`src/rtl/softmax_div_feeder_pkg.sv`:
```
// Shared state type, Q2.13 format constants and width helpers for the softmax divider feeder.
package softmax_pkg;

  typedef enum logic [1:0] {StLoad, StNorm, StIssue} state_e;

  localparam int unsigned QDataW   = 16;
  localparam int unsigned QFracW   = 13;
  localparam int unsigned QFracExt = 8;

  // Counter/index width that never collapses to zero bits.
  function automatic int unsigned idx_width(input int unsigned n);
    return (n > 1) ? $clog2(n) : 1;
  endfunction

  function automatic int unsigned sum_width(input int unsigned data_w, input int unsigned row_len);
    return data_w + idx_width(row_len);
  endfunction

endpackage

```
`src/rtl/softmax_div_feeder_if.sv`:
```
// Element input handshake plus the divider's two AXI-Stream inputs (divisor and dividend).
// With ROW_LAST_EN defined the interface also carries in_last.
interface softmax_div_feeder_if
  import softmax_pkg::*;
#(
  parameter int unsigned DATA_W   = QDataW,
  parameter int unsigned FRAC_EXT = QFracExt
);

  logic                       in_valid;
  logic [DATA_W-1:0]          in_data;
  logic                       in_ready;
`ifdef ROW_LAST_EN
  logic                       in_last;
`endif
  logic                       s_axis_divisor_tvalid;
  logic [DATA_W-1:0]          s_axis_divisor_tdata;
  logic                       s_axis_dividend_tvalid;
  logic [DATA_W+FRAC_EXT-1:0] s_axis_dividend_tdata;

  modport master (
`ifdef ROW_LAST_EN
    input  in_last,
`endif
    input  in_valid,
    input  in_data,
    output in_ready,
    output s_axis_divisor_tvalid,
    output s_axis_divisor_tdata,
    output s_axis_dividend_tvalid,
    output s_axis_dividend_tdata
  );

  modport slave (
`ifdef ROW_LAST_EN
    output in_last,
`endif
    output in_valid,
    output in_data,
    input  in_ready,
    input  s_axis_divisor_tvalid,
    input  s_axis_divisor_tdata,
    input  s_axis_dividend_tvalid,
    input  s_axis_dividend_tdata
  );

endinterface

```
`src/rtl/softmax_div_feeder_row_buf.sv`:
```
// Row buffer: one write port, one registered read port. Contents are not reset.
module softmax_row_buf #(
  parameter int unsigned ROW_LEN = 64,
  parameter int unsigned DATA_W  = 16,
  parameter int unsigned ADDR_W  = 6
) (
  input  logic              clk_i,
  input  logic              we_i,
  input  logic [ADDR_W-1:0] waddr_i,
  input  logic [DATA_W-1:0] wdata_i,
  input  logic [ADDR_W-1:0] raddr_i,
  output logic [DATA_W-1:0] rdata_o
);

  logic [DATA_W-1:0] mem_q [ROW_LEN];

  always_ff @(posedge clk_i) begin
    if (we_i) begin
      mem_q[waddr_i] <= wdata_i;
    end
    rdata_o <= mem_q[raddr_i];
  end

endmodule

```
`src/rtl/softmax_div_feeder.sv`:
```
// Softmax divider feeder: buffers a row of Q2.13 exponents, normalises the row sum and streams
// one divisor/dividend pair per cycle. Define ROW_LAST_EN to allow in_last to end a row early.
module softmax_div_feeder
  import softmax_pkg::*;
#(
  parameter int unsigned ROW_LEN   = 64,
  parameter int unsigned DATA_W    = QDataW,
  parameter int unsigned FRAC_EXT  = QFracExt,
  parameter int unsigned MAX_SHIFT = 8
) (
  input  logic                              aclk,
  input  logic                              aresetn,
  softmax_div_feeder_if.master              bus,
  output logic [idx_width(ROW_LEN)-1:0]     issue_idx,
  output logic [idx_width(MAX_SHIFT+1)-1:0] shift_amt,
  output logic                              sat_flag,
  output logic                              zero_flag,
  output logic                              row_done
);

  localparam int unsigned IdxW = idx_width(ROW_LEN);
  localparam int unsigned ShW  = idx_width(MAX_SHIFT + 1);
  localparam int unsigned SumW = sum_width(DATA_W, ROW_LEN);
  localparam int unsigned DvdW = DATA_W + FRAC_EXT;
  localparam logic [SumW-1:0]   DivLimit = SumW'(1) << (DATA_W - 1);
  localparam logic [IdxW-1:0]   LastIdx  = IdxW'(ROW_LEN - 1);
  localparam logic [DATA_W-1:0] DivSat   = {1'b0, {(DATA_W - 1){1'b1}}};

  state_e            state_q;
  logic [IdxW-1:0]   cnt_q, last_q, issue_idx_q;
  logic [SumW-1:0]   sum_q;
  logic [ShW-1:0]    shift_q;
  logic [DATA_W-1:0] divisor_q, rd_data;
  logic [DvdW-1:0]   dividend_q;
  logic              in_ready_q, tvalid_q, row_done_q, sat_q, zero_q;

  logic              accept, row_end, norm_sat;
  logic [ShW-1:0]    norm_k;
  logic [DATA_W-1:0] norm_div;

  assign accept = (state_q == StLoad) && in_ready_q && bus.in_valid;
`ifdef ROW_LAST_EN
  assign row_end = (cnt_q == LastIdx) || bus.in_last;
`else
  assign row_end = (cnt_q == LastIdx);
`endif

  // Smallest shift that brings the sum below 2^(DATA_W-1); saturate if none up to MAX_SHIFT.
  always_comb begin
    norm_k   = ShW'(MAX_SHIFT);
    norm_sat = 1'b1;
    for (int k = MAX_SHIFT; k >= 0; k--) begin
      if ((sum_q >> k) < DivLimit) begin
        norm_k   = ShW'(k);
        norm_sat = 1'b0;
      end
    end
    norm_div = norm_sat ? DivSat : DATA_W'(sum_q >> norm_k);
  end

  // cnt_q is the write address in LOAD and runs one ahead of issue_idx_q as the read address.
  softmax_row_buf #(
    .ROW_LEN (ROW_LEN),
    .DATA_W  (DATA_W),
    .ADDR_W  (IdxW)
  ) u_row_buf (
    .clk_i   (aclk),
    .we_i    (accept),
    .waddr_i (cnt_q),
    .wdata_i (bus.in_data),
    .raddr_i (cnt_q),
    .rdata_o (rd_data)
  );

  always_ff @(posedge aclk or negedge aresetn) begin
    if (!aresetn) begin
      state_q     <= StLoad;
      cnt_q       <= '0;
      last_q      <= '0;
      issue_idx_q <= '0;
      sum_q       <= '0;
      shift_q     <= '0;
      divisor_q   <= '0;
      dividend_q  <= '0;
      in_ready_q  <= 1'b0;
      tvalid_q    <= 1'b0;
      row_done_q  <= 1'b0;
      sat_q       <= 1'b0;
      zero_q      <= 1'b0;
    end else begin
      row_done_q <= 1'b0;
      case (state_q)
        StLoad: begin
          in_ready_q <= 1'b1;
          if (accept) begin
            sum_q <= sum_q + SumW'(bus.in_data);
            if (row_end) begin
              cnt_q      <= '0;
              last_q     <= cnt_q;
              in_ready_q <= 1'b0;
              state_q    <= StNorm;
            end else begin
              cnt_q <= cnt_q + IdxW'(1);
            end
          end
        end
        StNorm: begin
          shift_q   <= norm_k;
          sat_q     <= norm_sat;
          zero_q    <= (sum_q == '0);
          divisor_q <= norm_div;
          sum_q     <= '0;
          if (cnt_q != LastIdx) cnt_q <= cnt_q + IdxW'(1);
          state_q   <= StIssue;
        end
        StIssue: begin
          if (tvalid_q && (issue_idx_q == last_q)) begin
            tvalid_q   <= 1'b0;
            row_done_q <= 1'b1;
            in_ready_q <= 1'b1;
            cnt_q      <= '0;
            state_q    <= StLoad;
          end else begin
            tvalid_q    <= 1'b1;
            issue_idx_q <= tvalid_q ? issue_idx_q + IdxW'(1) : '0;
            dividend_q  <= {rd_data, {FRAC_EXT{1'b0}}} >> shift_q;
            if (cnt_q != LastIdx) cnt_q <= cnt_q + IdxW'(1);
          end
        end
        default: state_q <= StLoad;
      endcase
    end
  end

  assign bus.in_ready               = in_ready_q;
  assign bus.s_axis_divisor_tvalid  = tvalid_q;
  assign bus.s_axis_divisor_tdata   = divisor_q;
  assign bus.s_axis_dividend_tvalid = tvalid_q;
  assign bus.s_axis_dividend_tdata  = dividend_q;
  assign issue_idx                  = issue_idx_q;
  assign shift_amt                  = shift_q;
  assign sat_flag                   = sat_q;
  assign zero_flag                  = zero_q;
  assign row_done                   = row_done_q;

endmodule

```
`src/flat_wrapper.sv`:
```
// flat-port wrapper written by rule: the top's interface ports become plain ports
module softmax_div_feeder_flat import softmax_pkg::*;
#(
  parameter int unsigned ROW_LEN   = 64,
  parameter int unsigned DATA_W    = QDataW,
  parameter int unsigned FRAC_EXT  = QFracExt,
  parameter int unsigned MAX_SHIFT = 8
)
  (aclk, aresetn, issue_idx, shift_amt, sat_flag, zero_flag, row_done, bus_in_valid, bus_in_data, bus_in_ready, bus_s_axis_divisor_tvalid, bus_s_axis_divisor_tdata, bus_s_axis_dividend_tvalid, bus_s_axis_dividend_tdata);
  softmax_div_feeder_if #(.DATA_W(DATA_W), .FRAC_EXT(FRAC_EXT)) bus_i ();
  input  logic aclk;
  input  logic aresetn;
  output logic [idx_width(ROW_LEN)-1:0] issue_idx;
  output logic [idx_width(MAX_SHIFT+1)-1:0] shift_amt;
  output logic sat_flag;
  output logic zero_flag;
  output logic row_done;
  input wire logic [$bits(bus_i.in_valid)-1:0] bus_in_valid;
  input wire logic [$bits(bus_i.in_data)-1:0] bus_in_data;
  output wire logic [$bits(bus_i.in_ready)-1:0] bus_in_ready;
  output wire logic [$bits(bus_i.s_axis_divisor_tvalid)-1:0] bus_s_axis_divisor_tvalid;
  output wire logic [$bits(bus_i.s_axis_divisor_tdata)-1:0] bus_s_axis_divisor_tdata;
  output wire logic [$bits(bus_i.s_axis_dividend_tvalid)-1:0] bus_s_axis_dividend_tvalid;
  output wire logic [$bits(bus_i.s_axis_dividend_tdata)-1:0] bus_s_axis_dividend_tdata;
  assign bus_i.in_valid = bus_in_valid;
  assign bus_i.in_data = bus_in_data;
  assign bus_in_ready = bus_i.in_ready;
  assign bus_s_axis_divisor_tvalid = bus_i.s_axis_divisor_tvalid;
  assign bus_s_axis_divisor_tdata = bus_i.s_axis_divisor_tdata;
  assign bus_s_axis_dividend_tvalid = bus_i.s_axis_dividend_tvalid;
  assign bus_s_axis_dividend_tdata = bus_i.s_axis_dividend_tdata;
  softmax_div_feeder #(.ROW_LEN(ROW_LEN), .DATA_W(DATA_W), .FRAC_EXT(FRAC_EXT), .MAX_SHIFT(MAX_SHIFT)) u_core (.aclk(aclk), .aresetn(aresetn), .bus(bus_i), .issue_idx(issue_idx), .shift_amt(shift_amt), .sat_flag(sat_flag), .zero_flag(zero_flag), .row_done(row_done));
endmodule
```
`config.mk`:
```
export PLATFORM = asap7
export DESIGN_NAME = softmax_div_feeder_flat
export DESIGN_NICKNAME = d
export VERILOG_FILES = /design/src/rtl/softmax_div_feeder_pkg.sv /design/src/rtl/softmax_div_feeder_if.sv /design/src/rtl/softmax_div_feeder_row_buf.sv /design/src/rtl/softmax_div_feeder.sv /design/src/flat_wrapper.sv
export SDC_FILE = /design/constraint.sdc
export NUM_CORES = 1
export LEC_CHECK = 0
export BUFFER_PORTS_ARGS = -buffer_cell BUFx4_ASAP7_75t_R
export CAP_MARGIN = 0
export CORE_MARGIN = 2.5
export CORE_UTILIZATION = 40
export CORNER = WC
export DETAILED_ROUTE_END_ITERATION = 8
export GPL_TIMING_DRIVEN = 0
export HOLD_SLACK_MARGIN = 12.0
export PLACE_DENSITY_LB_ADDON = 0.25
export SETUP_SLACK_MARGIN = 50.0
export SLEW_MARGIN = 20
export SYNTH_ARGS = -nofsm -noshare
export SYNTH_HDL_FRONTEND = slang
export SYNTH_SLANG_ARGS = --single-unit
```
`constraint.sdc`:
```
# times in ps, capacitances in fF
create_clock -name aclk -period 1060 [get_ports aclk]
set_clock_uncertainty 5 [all_clocks]
set_input_delay 212 -clock aclk [delete_from_list [all_inputs] [get_ports aclk]]
set_output_delay 212 -clock aclk [all_outputs]
set_load 1 [all_outputs]
```
==> impl_metrics.tcl, run 1 <==
set metrics [dict create \
    synth_top_area_cell "DFFHQNx1" \
    path_max_fanout 10 \
    ctsResizeCount 0 \
    synth_compound_area_share_pct 24.6 \
    multi_input_area_sq_um 397 \
    startpoint "bus_in_data[0]" \
    drive_above_1_share_pct 26.4 \
    synth_top_flop_cell "DFFHQNx1" \
    numPortBuffers 66 \
    core_area_sq_mm 0.00199 \
    post-route-drc-count 0 \
    wl_m2_microns 10700 \
    slew_viol_final 0 \
    start_kind "input port" \
    r2r_start "u_core.cnt_q[1]" \
    endpoint_kind "register" \
    rows 165 \
    cts_tree "built" \
    ir_drop_mv 3.27 \
    status "complete, no violations" \
    root_buffer "BUFx16f" \
    maxCapViolCount 0 \
    worst_slew_pin_slew_ps 189 \
    clk_pin_slew_worst_paths_ps 24 \
    area_delta_synth_final_pct 7.29 \
    wl_m4_microns 5300 \
    start_util_pct 40.3 \
    rsz0062_at_grt "no" \
    synth_top_area_share_pct 37.7 \
    gp_congestion 0.714 \
    leakagePower_nw 9930 \
    vias 66200 \
    ios 75 \
    hold_violations 0 \
    synth-simple-area-share_pct 24.2 \
    relSlewSlack_pct 41.1 \
    layout.area.seq_sq_um 336 \
    drt_pass1_iterations 6 \
    grt.total_usage_pct 14.6 \
    grt_max_degree 33 \
    fin_hold_ws_ps 76.6 \
    synth-seq-area-share_pct 41.8 \
    diodes 0 \
    grt_pass1_vias 52500 \
    cp.arrival_ps 926 \
    synth-warning-count 1 \
    clock.fmax_mhz 1200 \
    syn_area_sq_um 804 \
    yosys.cell_types.count 44 \
    fin_nets 6718 \
    via_per_inst 9.26 \
    clk_path_buf_depth 3 \
    grt_overflow 0 \
    wire_per_inst_microns 4.43 \
    dieHeight_microns 49.8 \
    post_synth.cell_area_avg_sq_um 0.124 \
    setup_tns_ps 0 \
    synthTopCellsByArea "DFFHQNx1 38%, AO21x1 12%, NOR2x1 9.7%" \
    powerDensity_mw_per_mm2 6720 \
    fin_crit_ps 837 \
    synth_xor_area_share_pct 0.499 \
    grt_pass1_wl_microns 41400 \
    die_x_microns 49.8 \
    worstSkewPairLatency_ps 138 \
    setup_viol 0 \
    synth_fa_ha_area_share_pct 0.107 \
    async_flop_share_pct 7.72 \
    synth_comb_area_leader "compound AO/OA/AOI/OAI gates" \
    hold_path.class "input port to asynchronous set/reset pin" \
    syn_inst 6471 \
    post-dp-hpwl_microns 22400 \
    dr.first_iter.drc_count 2002 \
    cts_setup_buffers 0 \
    h-tree-depth 3 \
    fillerInstances 10000 \
    crit_required_ps 1150 \
    cts_hold_buf 0 \
    routed_wl_microns 31700 \
    clock-sinks 1127 \
    worstSetupPathType "input port to register" \
    die_area_sq_mm 0.00248 \
    cts_buffers 66 \
    ant_nets 0 \
    ys_seq_elements 1127 \
    wl_m3_microns 14400 \
    post-route-period-util_pct 78.9 \
]
-- cells by family after synthesis --
family | Yosys count
adder cells (fa/ha/maj) | 6
XOR/XNOR | 25
AND/OR/NAND/NOR | 2201
AO/OA/AOI/OAI | 1974
buffers and inverters | 1136
other | 2
flip-flops | 1127
-- placed cells by master (no fill, tap or decap), drive strengths merged, types with 7 or more instances in the layout --
master     netlist  routed
INV            544     552
XOR2             9       9
OR4             21      21
OA211          500     500
AOI221           7       7
AO21          1092    1092
AND4            24      24
TIEHI            1      87
DFFASRHQN       87      87
XNOR2           16      16
AOI211          10      10
AO32            13      13
OR3            263     263
AO33            12      12
NOR2           888     888
OAI21           73      73
DFFHQN        1040    1040
OA21           208     208
AND2           208     208
AO221            7       7
AND3           124     124
OR2             34      34
OAI22            7       7
AO22            14      14
AOI21           21      21
NAND2          623     623
BUF            592     765
-- path summary, 6_finish.rpt --
| path | cells past startpoint | slack, ps | end |
|---|---|---|---|
| worst min-delay path | 1 | 77 | u_core.sum_q[18] |
| min in group aclk | 1 | 77 | u_core.bus.s_axis_dividend_tdata[4] |
| max in group asynchronous | 3 | 809 | u_core.bus.s_axis_dividend_tdata[15] |
| worst min register to register | 1 | 77 | u_core.bus.s_axis_dividend_tdata[4] |
| worst max-delay path | 13 | 223 | u_core.sum_q[8] |
| worst max register to register | 8 | 289 | u_core.u_row_buf.rdata_o[7] |
-- power breakdown --
part,internal (W),switching [W]
registers,0.00174,0.000312
logic,0.00131,0.00150
clock network,0.000561,0.000367
-- critical path, stage by stage --
cell and delay (ps):
BUFx4 46, BUFx2 97, BUFx2 119, AND2x2 56, FAx1 34, INVx1 26, MAJx2 38, MAJx2 40
AO21x1 42, BUFx3 55, XNOR2x2 66, OA211x2 51, AOI21x1 21
-- cells in the mapped netlist (14+ instances only) --
library cell	number
XNOR2x2	16
DFFASRHQNx1	87
AO21x1	1092
OR4x1	16
AND4x1	24
OA21x2	208
AOI21x1	21
BUFx3	109
INVx1	542
OA211x2	500
AND3x1	124
OAI21x1	73
BUFx2	463
NOR2x1	888
AO22x1	14
DFFHQNx1	1040
AND2x2	200
OR3x1	263
NAND2x1	623
OR2x2	34
-- sequential cells by signal, indices dropped and copies added (netlist names), 6 cells and up --
name and flops:
u_core.bus.s_axis_dividend_tdata 23, u_core.bus.s_axis_divisor_tdata 15, u_core.cnt_q 6, u_core.last_q 6
u_core.issue_idx 6, u_core.sum_q 22, u_core.u_row_buf.rdata_o 16, u_core.u_row_buf.mem_q 1024
-- routing by layer --
metal	GRT usage [%]	vias to the layer above	part of all wire, %
M1	-	21800	-
M2	32.2	36800	34
M3	28.5	6731	45
M4	7.21	859	17
M5	3.29	76	3.7
M6	0.0395	4	0.22
M7	0	-	0.0095
-- layout make-up --
cell class,count,share of cell area [%]
multi-input cells,4206,46.1
flip-flops and latches,1127,39.0
plain buffers,592,5.35
clock buffers,103,3.93
inverters,544,2.76
well taps,413,1.40
repair buffers,70,0.881
tie cells,91,0.462
clock inverters,9,0.132
-- per-stage QoR --
step	instances	setup WS (ps)	total power, W	cell area, sq um	util [%]
global route	7155	228	0.00585	862	43.2
global placement	7039	114	0.00476	826	41.4
finish	7155	223	0.00579	862	43.2
CTS	7155	254	0.00568	862	43.2
detailed placement	7043	110	0.00477	827	41.5
floorplan	6560	321	0.00409	807	-
Note: power is estimated with default switching activity, not from simulation.
==> run 2: changes to the inputs <==
Clock period 1060 ps to 770 ps, I/O delays scaled along.
==> run 2 against run 1 <==
  * Utilization is essentially flat
  * Critical path depth shrank 5
  * First-iteration DRC count shrank 1.7%
==> impl_metrics.tcl, run 2 (synthesized netlist as in run 1, its figures left out) <==
set metrics [dict create \
    rows 165 \
    relSlewSlack_pct 41.5 \
    worstSetupPathType "register to register" \
    p_clk_share_pct 16.0 \
    fin_crit_ps 741 \
    powerDensity_mw_per_mm2 9250 \
    area_delta_synth_final_pct 7.31 \
    start_kind "register" \
    post-route-drc-count 0 \
    worstSkewPairLatency_ps 138 \
    cp.buffers_inverters 4 \
    cp.arrival_ps 848 \
    final_cell_mix "1,092 x AO21x1, 1,040 x DFFHQNx1, 888 x NOR2x1" \
    drive_above_1_share_pct 26.4 \
    via_per_inst 9.23 \
    largest_register_ffs 1024 \
    multi_input_area_sq_um 397 \
    worst_slew_pin_slew_ps 187 \
    crit_required_ps 877 \
    root_buffer "BUFx16f" \
    routed_wl_microns 31700 \
    wl_m2_microns 10800 \
    post-route-period-util_pct 96.3 \
    post-dp-hpwl_microns 22400 \
    power_frac_seq_pct 35.4 \
    fillerInstances 10000 \
    path_common_cell "BUFx2" \
    rrSetupSlack_ps 29 \
    layout_commonest_cell "AO21x1" \
    clk_path_buf_depth 3 \
    layout.area.seq_sq_um 336 \
    wire_per_inst_microns 4.43 \
    ant_nets 0 \
    drt_pass1_iterations 6 \
    layout.cells.non_filler 7156 \
    placed_cells 7043 \
    top_register "u_core.u_row_buf.mem_q" \
    h-tree-depth 3 \
    fin_area_sq_um 862 \
    place_area_sq_um 827 \
    max_stage_delay_ps 115 \
    endpoint_kind "register" \
    numPortBuffers 66 \
    ir_drop_mv 4.49 \
    p_switching_w 0.00300 \
    hold_path.class "input port to asynchronous set/reset pin" \
    ios 75 \
    die_x_microns 49.8 \
    grt_max_degree 33 \
    dr.first_iter.drc_count 1968 \
    wl_m4_microns 5270 \
    switching_share_pct 37.6 \
    clk_pin_slew_worst_paths_ps 24 \
    leakagePower_nw 9930 \
    setup_tns_ps 0 \
    cts_buffers 66 \
    crit_family "buffers and inverters" \
    die_area_sq_mm 0.00248 \
    wl_m3_microns 14400 \
    hold_violations 0 \
    path_max_fanout 10 \
    diodes 0 \
    startpoint "u_core.cnt_q[1]" \
    setup_viol 0 \
    vias 66000 \
    start_util_pct 40.3 \
    gp_congestion 0.714 \
    rsz0062_at_grt "no" \
    clock.fmax_mhz 1350 \
    power.internal_w 0.00497 \
    fin_nets 6719 \
    clock-sinks 1127 \
    cp_slowest_cell "DFFASRHQNx1" \
    grt_overflow 0 \
    slew_viol_final 0 \
    grt.total_usage_pct 14.6 \
    core_area_sq_mm 0.00199 \
    status "complete, no violations" \
    dieHeight_microns 49.8 \
    p_comb_share_pct 48.5 \
    grt_pass1_wl_microns 41400 \
    grt_pass1_vias 52600 \
    crit_chain "INVx1, BUFx3, BUFx2, BUFx2, OA21x2, OAI21x1, AO32x1, OR4x1" \
    cts_tree "built" \
    maxCapViolCount 0 \
    r2r_start "u_core.cnt_q[1]" \
]
run 2: changes by cell type in the layout (fill, tap and decap cells not counted):
cell | previous run | this run
BUFx4f | 16 | 17
BUFx3 | 111 | 114
BUFx2 | 474 | 471
run 2: cell type report:
type / instances / share of cell area, %
plain buffers: 592 / 5.36
clock buffers: 103 / 3.93
clock inverters: 9 / 0.132
inverters: 544 / 2.76
multi-input cells: 4206 / 46.1
flip-flops and latches: 1127 / 39.0
well taps: 413 / 1.40
tie cells: 91 / 0.462
repair buffers: 71 / 0.889
run 2: layer usage:
metal / share of wire [%] / vias up / global-route usage (%)
M1: - / 21800 / -
M2: 34 / 36800 / 32.2
M3: 46 / 6542 / 28.5
M4: 17 / 795 / 7.21
M5: 3.7 / 72 / 3.29
M6: 0.22 / 4 / 0.0395
M7: 0.016 / - / 0
run 2: worst register-to-register path: stages (launching register included):
cell and delay [ps]:
DFFASRHQNx1 115, INVx1 91, BUFx3 85, BUFx2 91, BUFx2 94, OA21x2 64
OAI21x1 21, AO32x1 69, OR4x1 81
run 2: worst paths after layout:
kind | cells after the start | end
worst min register to register | 1 | u_core.bus.s_axis_dividend_tdata[4]
worst max-delay path | 8 | u_core.u_row_buf.rdata_o[7]
worst min-delay path | 2 | u_core.sum_q[18]
worst max register to register | 8 | u_core.u_row_buf.rdata_o[7]
max in group asynchronous | 4 | u_core.bus.s_axis_dividend_tdata[15]
min in group aclk | 1 | u_core.bus.s_axis_dividend_tdata[4]
run 2: power by group through the flow:
stage          clock network, W  registers [W]  logic, W
6_report                0.00128        0.00282   0.00387
5_1_grt                 0.00131        0.00285   0.00389
4_1_cts                 0.00127        0.00282   0.00372
3_5_place_dp                  0        0.00286   0.00371
3_3_place_gp                  0        0.00286   0.00369
2_1_floorplan                 0        0.00280   0.00282
run 2: stage by stage:
step                      hold WS (ps)  worst slack, ps  util, %  power, W
after floorplan                   74.1             88.7        -   0.00562
after global placement            77.5             -118     41.4   0.00655
after detailed placement          78.1             -122     41.5   0.00657
after CTS                         33.9             56.5     43.2   0.00781
after global routing              37.9             53.3     43.2   0.00805
final                             42.8             28.8     43.2   0.00797
run 2: repair_timing:
| item | CTS | global route |
|---|---|---|
| setup buffers | 0 | 0 |
| hold buffers | 1 | 0 |
| setup endpoints to repair | 8 | 4 |
| gates resized for setup | 3 | 2 |
| hold endpoints to repair | 3 | 0 |
